==> src/rtl/clip_pkg.sv <==
// Shared definitions for the clip record/playback controller:
// FSM state encoding and the bit positions of the synchronized control bus.
package clip_pkg;

  typedef enum logic [1:0] {
    IDLE   = 2'd0,
    RECORD = 2'd1,
    PLAY   = 2'd2
  } state_t;

  localparam int Q_RESET  = 4;
  localparam int Q_RECORD = 3;
  localparam int Q_PLAY   = 2;
  localparam int Q_SEL_WR = 1;
  localparam int Q_SEL_RD = 0;

endpackage

==> src/rtl/clip_controller_edge_detect.sv <==
// Registered rising-edge detector: rise is high for the cycle in which a
// bit is 1 and was 0 at the previous clock edge.
module edge_detect #(
  parameter int W = 2
) (
  input  logic         clock,
  input  logic         reset,
  input  logic [W-1:0] sig,
  output logic [W-1:0] rise
);

  logic [W-1:0] prev_q;
  logic [W-1:0] prev_d;

  always_comb begin
    prev_d = sig;
  end

  always_ff @(posedge clock or posedge reset) begin
    if (reset) begin
      prev_q <= '0;
    end else begin
      prev_q <= prev_d;
    end
  end

  assign rise = sig & ~prev_q;

endmodule

==> src/rtl/clip_controller.sv <==
// Four-slot clip recorder/player: turns button rises and an audio-rate tick
// into one-cycle clip-memory write/read strobes with a {clip, offset} address.
module clip_controller
  import clip_pkg::*;
#(
  parameter int CLIP_DEPTH = 4096,
  parameter int OFS_W      = $clog2(CLIP_DEPTH)
) (
  input  logic             clock,
  input  logic             reset,
  input  logic [4:0]       q,
  input  logic             sample_tick,
  output logic             mem_we,
  output logic             mem_re,
  output logic [OFS_W+1:0] mem_addr,
  output logic [1:0]       state,
  output logic [1:0]       active_clip,
  output logic [3:0]       clip_valid,
  output logic             done
);

  localparam logic [OFS_W:0] FULL_LEN = (OFS_W+1)'(CLIP_DEPTH);

  state_t           state_q, state_d;
  logic [OFS_W-1:0] offset_q, offset_d;
  logic [1:0]       clip_q, clip_d;
  logic [3:0]       valid_q, valid_d;
  logic [OFS_W:0]   len_q [4];
  logic [OFS_W:0]   len_d [4];
  logic             we_q, we_d;
  logic             re_q, re_d;
  logic [OFS_W+1:0] addr_q, addr_d;
  logic             done_q, done_d;

  logic [1:0] rise;
  logic       rec_rise;
  logic       play_rise;
  logic [1:0] sel;

  edge_detect #(.W(2)) u_edge (
    .clock (clock),
    .reset (reset),
    .sig   ({q[Q_RECORD], q[Q_PLAY]}),
    .rise  (rise)
  );

  assign rec_rise  = rise[1];
  assign play_rise = rise[0];
  // clipselectionread is the MSB of the clip number
  assign sel       = {q[Q_SEL_RD], q[Q_SEL_WR]};

  always_comb begin
    state_d  = state_q;
    offset_d = offset_q;
    clip_d   = clip_q;
    valid_d  = valid_q;
    len_d    = len_q;
    we_d     = 1'b0;
    re_d     = 1'b0;
    addr_d   = addr_q;
    done_d   = 1'b0;

    if (q[Q_RESET]) begin
      state_d  = IDLE;
      offset_d = '0;
      valid_d  = '0;
      for (int i = 0; i < 4; i++) begin
        len_d[i] = '0;
      end
    end else begin
      case (state_q)
        IDLE: begin
          if (rec_rise) begin
            state_d      = RECORD;
            offset_d     = '0;
            clip_d       = sel;
            valid_d[sel] = 1'b0;
          end else if (play_rise && valid_q[sel]) begin
            state_d  = PLAY;
            offset_d = '0;
            clip_d   = sel;
          end
        end
        RECORD: begin
          // A stop request beats a coincident tick, so no write follows it
          if (rec_rise) begin
            state_d         = IDLE;
            done_d          = 1'b1;
            len_d[clip_q]   = {1'b0, offset_q};
            valid_d[clip_q] = (offset_q != '0);
          end else if (sample_tick) begin
            we_d     = 1'b1;
            addr_d   = {clip_q, offset_q};
            offset_d = offset_q + 1'b1;
            if (offset_q == '1) begin
              state_d         = IDLE;
              done_d          = 1'b1;
              len_d[clip_q]   = FULL_LEN;
              valid_d[clip_q] = 1'b1;
            end
          end
        end
        PLAY: begin
          if (play_rise) begin
            state_d = IDLE;
            done_d  = 1'b1;
          end else if (sample_tick) begin
            re_d     = 1'b1;
            addr_d   = {clip_q, offset_q};
            offset_d = offset_q + 1'b1;
            if ({1'b0, offset_q} + (OFS_W+1)'(1) == len_q[clip_q]) begin
              state_d = IDLE;
              done_d  = 1'b1;
            end
          end
        end
        default: state_d = IDLE;
      endcase
    end
  end

  always_ff @(posedge clock or posedge reset) begin
    if (reset) begin
      state_q  <= IDLE;
      offset_q <= '0;
      clip_q   <= '0;
      valid_q  <= '0;
      we_q     <= 1'b0;
      re_q     <= 1'b0;
      addr_q   <= '0;
      done_q   <= 1'b0;
      for (int i = 0; i < 4; i++) begin
        len_q[i] <= '0;
      end
    end else begin
      state_q  <= state_d;
      offset_q <= offset_d;
      clip_q   <= clip_d;
      valid_q  <= valid_d;
      we_q     <= we_d;
      re_q     <= re_d;
      addr_q   <= addr_d;
      done_q   <= done_d;
      for (int i = 0; i < 4; i++) begin
        len_q[i] <= len_d[i];
      end
    end
  end

  assign mem_we      = we_q;
  assign mem_re      = re_q;
  assign mem_addr    = addr_q;
  assign state       = state_q;
  assign active_clip = clip_q;
  assign clip_valid  = valid_q;
  assign done        = done_q;

endmodule

==> config.mk <==
export PLATFORM = ihp-sg13g2
export DESIGN_NAME = clip_controller
export DESIGN_NICKNAME = d
export VERILOG_FILES = /design/src/rtl/clip_pkg.sv /design/src/rtl/clip_controller_edge_detect.sv /design/src/rtl/clip_controller.sv
export SDC_FILE = /design/constraint.sdc
export NUM_CORES = 1
export LEC_CHECK = 0
export ABC_AREA = 1
export ABC_CLOCK_PERIOD_IN_PS = 6100
export BUFFER_PORTS_ARGS = -buffer_cell sg13g2_buf_2
export CAP_MARGIN = 20
export CELL_PAD_IN_SITES_DETAIL_PLACEMENT = 1
export CELL_PAD_IN_SITES_GLOBAL_PLACEMENT = 1
export CORE_ASPECT_RATIO = 1.4
export CORE_MARGIN = 20
export CORE_UTILIZATION = 45
export DETAILED_ROUTE_END_ITERATION = 8
export PLACE_DENSITY_LB_ADDON = 0.1
export RECOVER_POWER = 100
export SYNTH_ARGS = -nofsm -noshare
export SYNTH_HDL_FRONTEND = slang
export SYNTH_SLANG_ARGS = --single-unit
==> constraint.sdc <==
create_clock -name clock -period 6.1 [get_ports clock]
set_input_delay 0.915 -clock clock [delete_from_list [all_inputs] [get_ports clock]]
set_output_delay 0.915 -clock clock [all_outputs]
set_load 0.03 [all_outputs]
==> results.yml, run 1 <==
global_route:
  track_usage_pct: 8.809
  grt_pass1_wl_um: 33750
  grt_max_degree: 17
  grt_pass1_vias: 4808
  antenna_found_initial: 0
  grt_remaining_overflow: 0
critical_path:
  worstSetupStartpointType: "input pin"
  arrival_ns: 2.74
  r2r_cells: 13
  r2r-start: "offset_q[2]$_DFFE_PP0P_"
  critPathKind: "in2reg"
  crit_path_max_fanout: 8
  critical_path.endpoint: "offset_q[8]$_DFFE_PP0P_"
  reg2reg_to: "len_q[43]$_DFFE_PP0P_"
  cp.required_ns: 6.26
  timing.reg2reg.setup_slack_ns: 3.72
  endpoint_kind: "flop"
  startpoint: "q[3]"
clock_network:
  postCtsSetupBuffers: 0
  path_clk_slew_ns: 0.03
  cts_resized: 0
  cts_root_buffer: "buf_8"
  htreeDepth: 4
  numClockSinks: 91
  clk_latency_ns: 0.30
  cts_made_buffers: 17
  tritoncts: "done"
  clockBufferDepth: 2
  cts_hold_buf: 0
sta:
  finClkSkew_ns: 0.004282
  grt_setup_unrepaired: "no"
  tns_ns: 0
  slew_viol_final: 0
  timing.final.crit_period_ns: 2.581
  holdWs_ns: 0.2873
  fanout_violations: 1
  post-route-period-util_pct: 42.31
  slew_headroom_pct: 84.93
  finalHoldViolations: 0
  setup_viol: 0
  max_freq_mhz: 387.5
  tightest_slew_ns: 0.3778
detailed_routing:
  drtPass1Iterations: 5
  drt_iter0_markers: 255
  vias_per_cell: 6.576
  wl_metal2_um: 12500
  metal4_length_um: 1114
  wl_per_cell_um: 29.75
  antenna_left: 0
  drc_errors: 0
  metal3_length_um: 7916
  drt-total-wl_um: 21540
  vias: 4761
power_and_ir_drop:
  swShare_pct: 23.65
  p_int_mw: 1.357
  clkPwrFrac_pct: 33.0
  seq_power_share_pct: 51.8
  switchingPower_mw: 0.4206
  power_mw: 1.778
  pwr-share-comb_pct: 15.2
  ir_worst_vdd_v: 0.01649
  leakagePower_nw: 591.7
  power_density_mw_per_mm2: 174.8
die:
  dieHeight_um: 209.8
  rows: 44
  io-pin-count: 33
  num_tap_cells: 0
  initial_core_util_pct: 46.04
  die_w_um: 161.3
  die_area_mm2: 0.03382
  core_mm2: 0.02012
cells_and_area:
  num_antenna_cells: 0
  nNetsFinal: 729
  fill_cells: 1458
  multi_input_area_mm2: 0.003970
  regArea_mm2: 0.004458
  syn_to_final_growth_pct: 9.854
  layout-drive-gt1-share_pct: 3.867
synthesis:
  ys_seq_elements: 91
  synth_area_mm2: 0.009263
  syn_inst: 659
  syn_nets: 667
  syn_area_per_cell_um2: 14.06
  ys_types: 26
  ys_seq_area_share_pct: 48.14
  yosysWarningCount: 1
hold_path:
  hold_depth: 2
  worstHoldStart: "len_q[3]$_DFFE_PP0P_"
  hold_class: "reg2reg"
placement:
  finalWeightedCongestion: 0.4939
  io_buffers: 32
  dp_hpwl_um: 17090
status:
  violations: "max-fanout violations"
  outcome: "complete, but fails checks"
run:
  cap_viol_max_count: 0
sequential cells by signal (all words and copies together), names as in the netlist:
register	count
len_q	52
mem_addr	14
offset_q	12
clip_valid	4
active_clip	2
state	2
u_edge.prev_q	2
done	1
mem_re	1
mem_we	1
metal layers:
layer / up-vias / global-route usage [%] / part of all wire, %
Metal5: - / 0 / 0.032
Metal2: 2239 / 25.21 / 58
Metal4: 3 / 0.4111 / 5.2
Metal3: 146 / 11.29 / 37
Metal1: 2373 / - / -
worst min path at each step:
stage | end
CTS | len_q[3]$_DFFE_PP0P_
finish | len_q[3]$_DFFE_PP0P_
floorplan | len_q[51]$_DFFE_PP0P_
global placement | len_q[51]$_DFFE_PP0P_
detailed placement | len_q[3]$_DFFE_PP0P_
global route | len_q[28]$_DFFE_PP0P_
per-stage QoR:
stage               instance area [um2]  std cells  setup WS, ns  utilization [%]
finish                            10180        724         3.519            50.58
global route                      10180        724         3.289            50.58
CTS                               10250        724         3.497            50.93
detailed placement                 9469        702         3.186            47.07
global placement                   9469        702         3.372            47.07
floorplan                          9263        659         3.406                -
placed cells by master, fill, tap and decap left out:
cell type	count
nor3_2	2
nor4_1	1
inv_2	2
a22oi_1	49
buf_1	81
buf_16	16
nor2_2	2
nand2b_1	20
nor2b_1	13
buf_8	1
and3_1	3
nand2_1	170
nand4_1	4
nor2_1	52
nand3_1	19
xnor2_1	5
nor3_1	14
nand2_2	1
a21oi_1	32
inv_1	66
xor2_1	1
dfrbpq_1	91
o21ai_1	72
buf_2	4
a21o_1	3
synthesized netlist by cell type:
| library cell | instances | share of area (%) |
|---|---|---|
| buf_8 | 4 | 1.0 |
| nor2_1 | 52 | 4.1 |
| o21ai_1 | 72 | 7.1 |
| nor2_2 | 2 | 0.24 |
| xnor2_1 | 5 | 0.78 |
| dfrbpq_1 | 91 | 48 |
| nand2_1 | 167 | 13 |
| nand4_1 | 4 | 0.47 |
| inv_2 | 3 | 0.24 |
| and3_1 | 3 | 0.41 |
| xor2_1 | 1 | 0.16 |
| inv_1 | 60 | 3.5 |
| nor3_1 | 13 | 1.3 |
| nand2b_1 | 20 | 2.0 |
| nor2b_1 | 13 | 1.3 |
| a21oi_1 | 32 | 3.1 |
| a21o_1 | 3 | 0.41 |
| nand3_1 | 19 | 1.9 |
| nor4_1 | 1 | 0.12 |
| buf_16 | 1 | 0.49 |
| nor3_2 | 3 | 0.53 |
| nand2_2 | 4 | 0.47 |
| buf_2 | 5 | 0.49 |
| buf_1 | 25 | 2.0 |
| buf_4 | 7 | 1.1 |
| a22oi_1 | 49 | 5.7 |
cell type report:
| type | count | area share, % |
|---|---|---|
| Clock buffer | 17 | 7.364 |
| Clock inverter | 5 | 0.2675 |
| Inverter | 63 | 3.406 |
| Multi-Input combinational cell | 463 | 39.02 |
| Sequential cell | 91 | 43.81 |
| Timing Repair Buffer | 85 | 6.134 |
power by group through the flow:
stage               registers (mW)  clock network, mW  logic, mW
finish                       0.921              0.586      0.271
global route                 0.927              0.616      0.304
CTS                          0.922              0.593      0.288
detailed placement           0.930                  0      0.286
global placement             0.928                  0      0.282
floorplan                    0.975                  0      0.137
worst max-delay path: stages:
cell and delay, ns:
buf_1 0.06, nor2b_1 0.16, inv_1 0.18, nor2_1 0.11, a21oi_1 0.11, o21ai_1 0.07
a22oi_1 0.07, nor2b_1 0.20, inv_1 0.13, nor2_1 0.25, inv_1 0.19, buf_1 0.17
o21ai_1 0.12
kinds of logic after synthesis:
| kind of cell | count (synthesis) | synth area share, % |
|---|---|---|
| AOI/OAI and AO/OA | 156 | 16.34 |
| xor gates and xnor gates | 6 | 0.9404 |
| buffers and inverters | 105 | 8.817 |
| DFF | 91 | 48.14 |
| and+or+nand+nor | 301 | 25.76 |
No activity file was read; power rests on OpenSTA's default activity.
==> run 2, diff against run 1 <==
- ABC_CLOCK_PERIOD_IN_PS: 6100 -> 2670
- clock period: 6.1 -> 2.67 ns (I/O delays scaled with it)
==> run 2 against run 1 <==
  * The flow still finishes with violations (max-fanout violations)
  * Clock skew about the same
  * Non-clock buffer count up 3
  * Critical endpoint is now len_q[40]$_DFFE_PP0P_
  * Cell count up 0.41%
==> results.yml, run 2 (synthesis gave the netlist of run 1 again) <==
clock_network:
  htreeDepth: 4
  cts_hold_buf: 0
  cts_resized: 0
  tritoncts: "done"
  clockBufferDepth: 2
  postCtsSetupBuffers: 0
  cts_root_buffer: "buf_8"
  numClockSinks: 91
  clk_latency_ns: 0.30
  path_clk_slew_ns: 0.03
  cts_made_buffers: 17
sta:
  tightest_slew_ns: 0.3780
  max_freq_mhz: 428.1
  fin_ws_ns: 0.3341
  slew_viol_final: 0
  grt_setup_unrepaired: "no"
  finClkSkew_ns: 0.004749
  post-route-period-util_pct: 87.49
  slew_headroom_pct: 84.93
  finalHoldViolations: 0
  timing.final.crit_period_ns: 2.336
  holdWs_ns: 0.1965
  tns_ns: 0
  setup_viol: 0
  fanout_violations: 1
cells_and_area:
  fill_cells: 1448
  syn_to_final_growth_pct: 10.13
  fin_area_mm2: 0.01020
  largest_reg_flops: 52
  final_cells: 727
  multi_input_area_mm2: 0.003970
  final_util_pct: 50.70
  top_register: "len_q"
  nNetsFinal: 732
  num_antenna_cells: 0
  final_cell_mix: "169 x nand2_1, 91 x dfrbpq_1, 83 x buf_1, 72 x o21ai_1, 65 x inv_1"
  layout-drive-gt1-share_pct: 4.127
  regArea_mm2: 0.004458
  layout_commonest_cell: "nand2_1"
detailed_routing:
  drt_iter0_markers: 242
  vias_per_cell: 6.481
  drtPass1Iterations: 4
  vias: 4712
  drt-total-wl_um: 21230
  drc_errors: 0
  wl_per_cell_um: 29.20
  antenna_left: 0
power_and_ir_drop:
  leakagePower_nw: 596.5
  power_mw: 4.062
  power_density_mw_per_mm2: 398.2
  ir_worst_vdd_v: 0.005606
die:
  die_area_mm2: 0.03382
  rows: 44
  num_tap_cells: 0
  io-pin-count: 33
  die_w_um: 161.3
  initial_core_util_pct: 46.04
  core_mm2: 0.02012
  dieHeight_um: 209.8
critical_path:
  cp.required_ns: 2.84
  crit_path_max_fanout: 8
  critPathKind: "reg2reg"
  worstSetupStartpointType: "flop"
  arrival_ns: 2.51
  endpoint_kind: "flop"
status:
  violations: "max-fanout violations"
  outcome: "complete, but fails checks"
global_route:
  grt_pass1_vias: 4840
  grt_remaining_overflow: 0
  grt_max_degree: 17
  grt_pass1_wl_um: 33670
  track_usage_pct: 8.736
  antenna_found_initial: 0
placement:
  placed_cell_area_mm2: 0.009493
  io_buffers: 32
  dp_hpwl_um: 16830
  placed_cells: 705
  dpl_worst_slack_ns: 0.3852
  finalWeightedCongestion: 0.4956
run:
  cap_viol_max_count: 0
hold_path:
  hold_class: "in2reg"
run 2: changes by cell type in the layout (fill, tap and decap cells not counted), sizes merged:
| cell | previous run | this run |
|---|---|---|
| buf | 102 | 105 |
run 2: cell type report:
class	instances	share of cell area [%]
Clock buffer	17	7.346
Clock inverter	5	0.2668
Inverter	63	3.415
Multi-Input combinational cell	463	38.92
Sequential cell	91	43.70
Timing Repair Buffer	88	6.350
run 2: routing by layer:
layer	wire (um)	GRT usage, %
Metal2	12910	24.86
Metal3	7712	11.36
Metal4	604	0.3448
Metal5	0	0
run 2: path summary, 6_finish.rpt:
check | startpoint | to | slack, ns | cells past startpoint
max | offset_q[2]$_DFFE_PP0P_ | len_q[40]$_DFFE_PP0P_ | 0.33 | 13
min | q[2] | u_edge.prev_q[0]$_DFF_PP0_ | 0.20 | 1
max reg2reg | offset_q[2]$_DFFE_PP0P_ | len_q[40]$_DFFE_PP0P_ | 0.33 | 13
min reg2reg | len_q[29]$_DFFE_PP0P_ | len_q[29]$_DFFE_PP0P_ | 0.29 | 2
max in group asynchronous | reset | u_edge.prev_q[1]$_DFF_PP0_ | 1.53 | 5
min in group asynchronous | reset | len_q[17]$_DFFE_PP0P_ | 0.56 | 3
run 2: report_power, final:
part           internal (mW)  total [mW]  switching [mW]
combinational          0.153       0.622           0.469
sequential              2.05        2.10          0.0545
clock                  0.902        1.34           0.435
total                   3.10        4.06           0.959
run 2: critical path, stage by stage (launching register included):
cell,delay [ns]
dfrbpq_1,0.29
inv_2,0.08
nor3_2,0.13
nand4_1,0.28
nor3_2,0.14
nand3_1,0.20
nor2_2,0.08
nand3_1,0.11
nand3_1,0.20
buf_1,0.16
nand2_1,0.19
buf_1,0.21
nand2_1,0.07
o21ai_1,0.05
==> run 3, diff against run 2 <==
- ABC_AREA: 1 -> not set
- BUFFER_PORTS_ARGS: -buffer_cell sg13g2_buf_2 -> not set
- DONT_BUFFER_PORTS: not set -> 1
==> run 3 against run 2 <==
  * The run still ends with max-fanout violations unresolved
  * Critical path depth decreased by 5
  * Core utilization is 0.77 points lower
  * Register-to-register slack better by 0.29 ns
==> results.yml, run 3 <==
status:
  outcome: "complete, but fails checks"
  violations: "max-fanout violations"
synthesis:
  yosysTopAreaCell: "dfrbpq_1"
  synth.top_cells.by_area: "dfrbpq_1 52%, mux4_1 6.3%, a22oi_1 6.1%"
  syn_nets: 476
  synth_top_flop_cell: "dfrbpq_1"
  synth_top_area_share_pct: 52.30
  synth_most_common_cell: "dfrbpq_1"
  ys_top_cells_by_count: "91 x dfrbpq_1, 58 x inv_1, 48 x a22oi_1, 36 x o21ai_1, 25 x a21oi_1"
  synth_area_mm2: 0.008526
  ys_seq_elements: 91
  syn_inst: 468
  ys_seq_area_share_pct: 52.30
  yosysWarningCount: 1
  ys_types: 34
  syn_area_per_cell_um2: 18.22
global_route:
  grt_max_degree: 26
  grt_remaining_overflow: 0
  grt_pass1_wl_um: 27360
  track_usage_pct: 7.737
  antenna_found_initial: 0
  grt_pass1_vias: 3835
die:
  rows: 42
  dieHeight_um: 202.9
  initial_core_util_pct: 46.23
  die_area_mm2: 0.03171
  io-pin-count: 33
  die_w_um: 156.3
  num_tap_cells: 0
  core_mm2: 0.01844
critical_path:
  endpoint_kind: "flop"
  cp.required_ns: 2.85
  crit_path_max_fanout: 8
  critPathKind: "reg2reg"
  arrival_ns: 2.23
  worstSetupStartpointType: "flop"
clock_network:
  path_clk_slew_ns: 0.03
  cts_root_buffer: "buf_8"
  clk_latency_ns: 0.30
  cts_made_buffers: 17
  numClockSinks: 91
  htreeDepth: 4
  cts_resized: 0
  cts_hold_buf: 0
  postCtsSetupBuffers: 0
  clockBufferDepth: 2
  tritoncts: "done"
detailed_routing:
  metal3_length_um: 7104
  antenna_left: 0
  wl_per_cell_um: 34.71
  drc_errors: 0
  wl_metal2_um: 9816
  vias: 3637
  drt-total-wl_um: 17390
  drtPass1Iterations: 4
  metal4_length_um: 468
  vias_per_cell: 7.259
  drt_iter0_markers: 219
cells_and_area:
  layout-drive-gt1-share_pct: 4.790
  num_antenna_cells: 0
  nNetsFinal: 506
  fin_area_mm2: 0.009208
  final_cell_mix: "91 x dfrbpq_1, 63 x inv_1, 49 x buf_1, 48 x a22oi_1, 36 x o21ai_1"
  top_register: "len_q"
  syn_to_final_growth_pct: 8.002
  fill_cells: 1194
  layout_commonest_cell: "dfrbpq_1"
  largest_reg_flops: 52
sta:
  finalHoldViolations: 0
  setup_viol: 0
  tns_ns: 0
  slew_headroom_pct: 70.25
  post-route-period-util_pct: 76.64
  max_freq_mhz: 488.7
  finClkSkew_ns: 0.007865
  grt_setup_unrepaired: "no"
  timing.final.crit_period_ns: 2.046
  slew_viol_final: 0
  tightest_slew_ns: 0.7459
  fin_ws_ns: 0.6237
  fanout_violations: 1
power_and_ir_drop:
  leakagePower_nw: 585.3
  power_density_mw_per_mm2: 380.1
  ir_worst_vdd_v: 0.007370
run:
  cap_viol_max_count: 0
placement:
  placed_cell_area_mm2: 0.008470
  io_buffers: 0
  finalWeightedCongestion: 0.4909
  dp_hpwl_um: 13180
  dpl_worst_slack_ns: 0.7271
hold_path:
  hold_class: "in2reg"
[run 3: changes by cell type after synthesis, moves of 8 or more]
cell,change
a21o_1,+8
mux2_1,+15
mux4_1,+14
nand2_1,-149
nand2b_1,-13
nand3_1,-12
nor2_1,-30
o21ai_1,-36
[run 3: final cells by class]
class	instances	area, um2	area share (%)
clock buffer	17	749.3	8.138
clock inverter	5	27.22	0.2956
inverter	58	315.7	3.429
multi-input combinational	277	3266	35.47
sequential	91	4458	48.41
timing repair buffer	53	391.9	4.256
[run 3: report_power, final]
| part | internal [mW] | switching, mW | total [mW] |
|---|---|---|---|
| registers | 1.88 | 0.0437 | 1.93 |
| clock network | 0.902 | 0.419 | 1.32 |
| logic | 0.135 | 0.115 | 0.250 |
| total | 2.92 | 0.578 | 3.50 |
[run 3: metrics by stage]
| stage | power, mW | util, % | cells | hold WS (ns) |
|---|---|---|---|---|
| floorplan | 2.159 | - | 468 | 0.2612 |
| global placement | 2.195 | 45.93 | 479 | 0.2736 |
| detailed placement | 2.199 | 45.93 | 479 | 0.2821 |
| CTS | 3.526 | 50.14 | 501 | 0.1181 |
| global route | 3.599 | 49.93 | 501 | 0.09410 |
| finish | 3.500 | 49.93 | 501 | 0.1332 |
[run 3: metal layers]
metal,share of wire [%],vias to the layer above,track usage [%]
Metal2,56,1775,20.71
Metal4,2.7,0,0
Metal3,41,75,11.22
Metal1,-,1787,-
Metal5,0,-,0
[run 3: critical path, stage by stage (launching register included)]
cell	delay, ns
dfrbpq_1	0.24
nand3_1	0.29
nor4_1	0.31
nand3_1	0.21
nand2_1	0.21
a21oi_1	0.27
buf_1	0.22
a22oi_1	0.13
inv_1	0.04
[run 3: cell families after synthesis]
kind of cell | after synthesis | share of synthesized area [%]
compound gates | 127 | 15.43
xor+xnor | 11 | 1.873
buf+inv | 100 | 8.983
flops | 91 | 52.30
mux | 29 | 9.451
simple gates | 110 | 11.96
[run 3: final timing paths]
kind | start | slack [ns] | depth (start not counted) | endpoint
setup / recovery | offset_q[1]$_DFFE_PP0P_ | 0.62 | 8 | len_q[19]$_DFFE_PP0P_
hold / removal | q[3] | 0.13 | 0 | u_edge.prev_q[1]$_DFF_PP0_
setup reg to reg | offset_q[1]$_DFFE_PP0P_ | 0.62 | 8 | len_q[19]$_DFFE_PP0P_
hold reg to reg | len_q[38]$_DFFE_PP0P_ | 0.29 | 2 | len_q[38]$_DFFE_PP0P_
max in group asynchronous | reset | 1.55 | 4 | offset_q[2]$_DFFE_PP0P_
min in group asynchronous | reset | 0.33 | 1 | len_q[27]$_DFFE_PP0P_
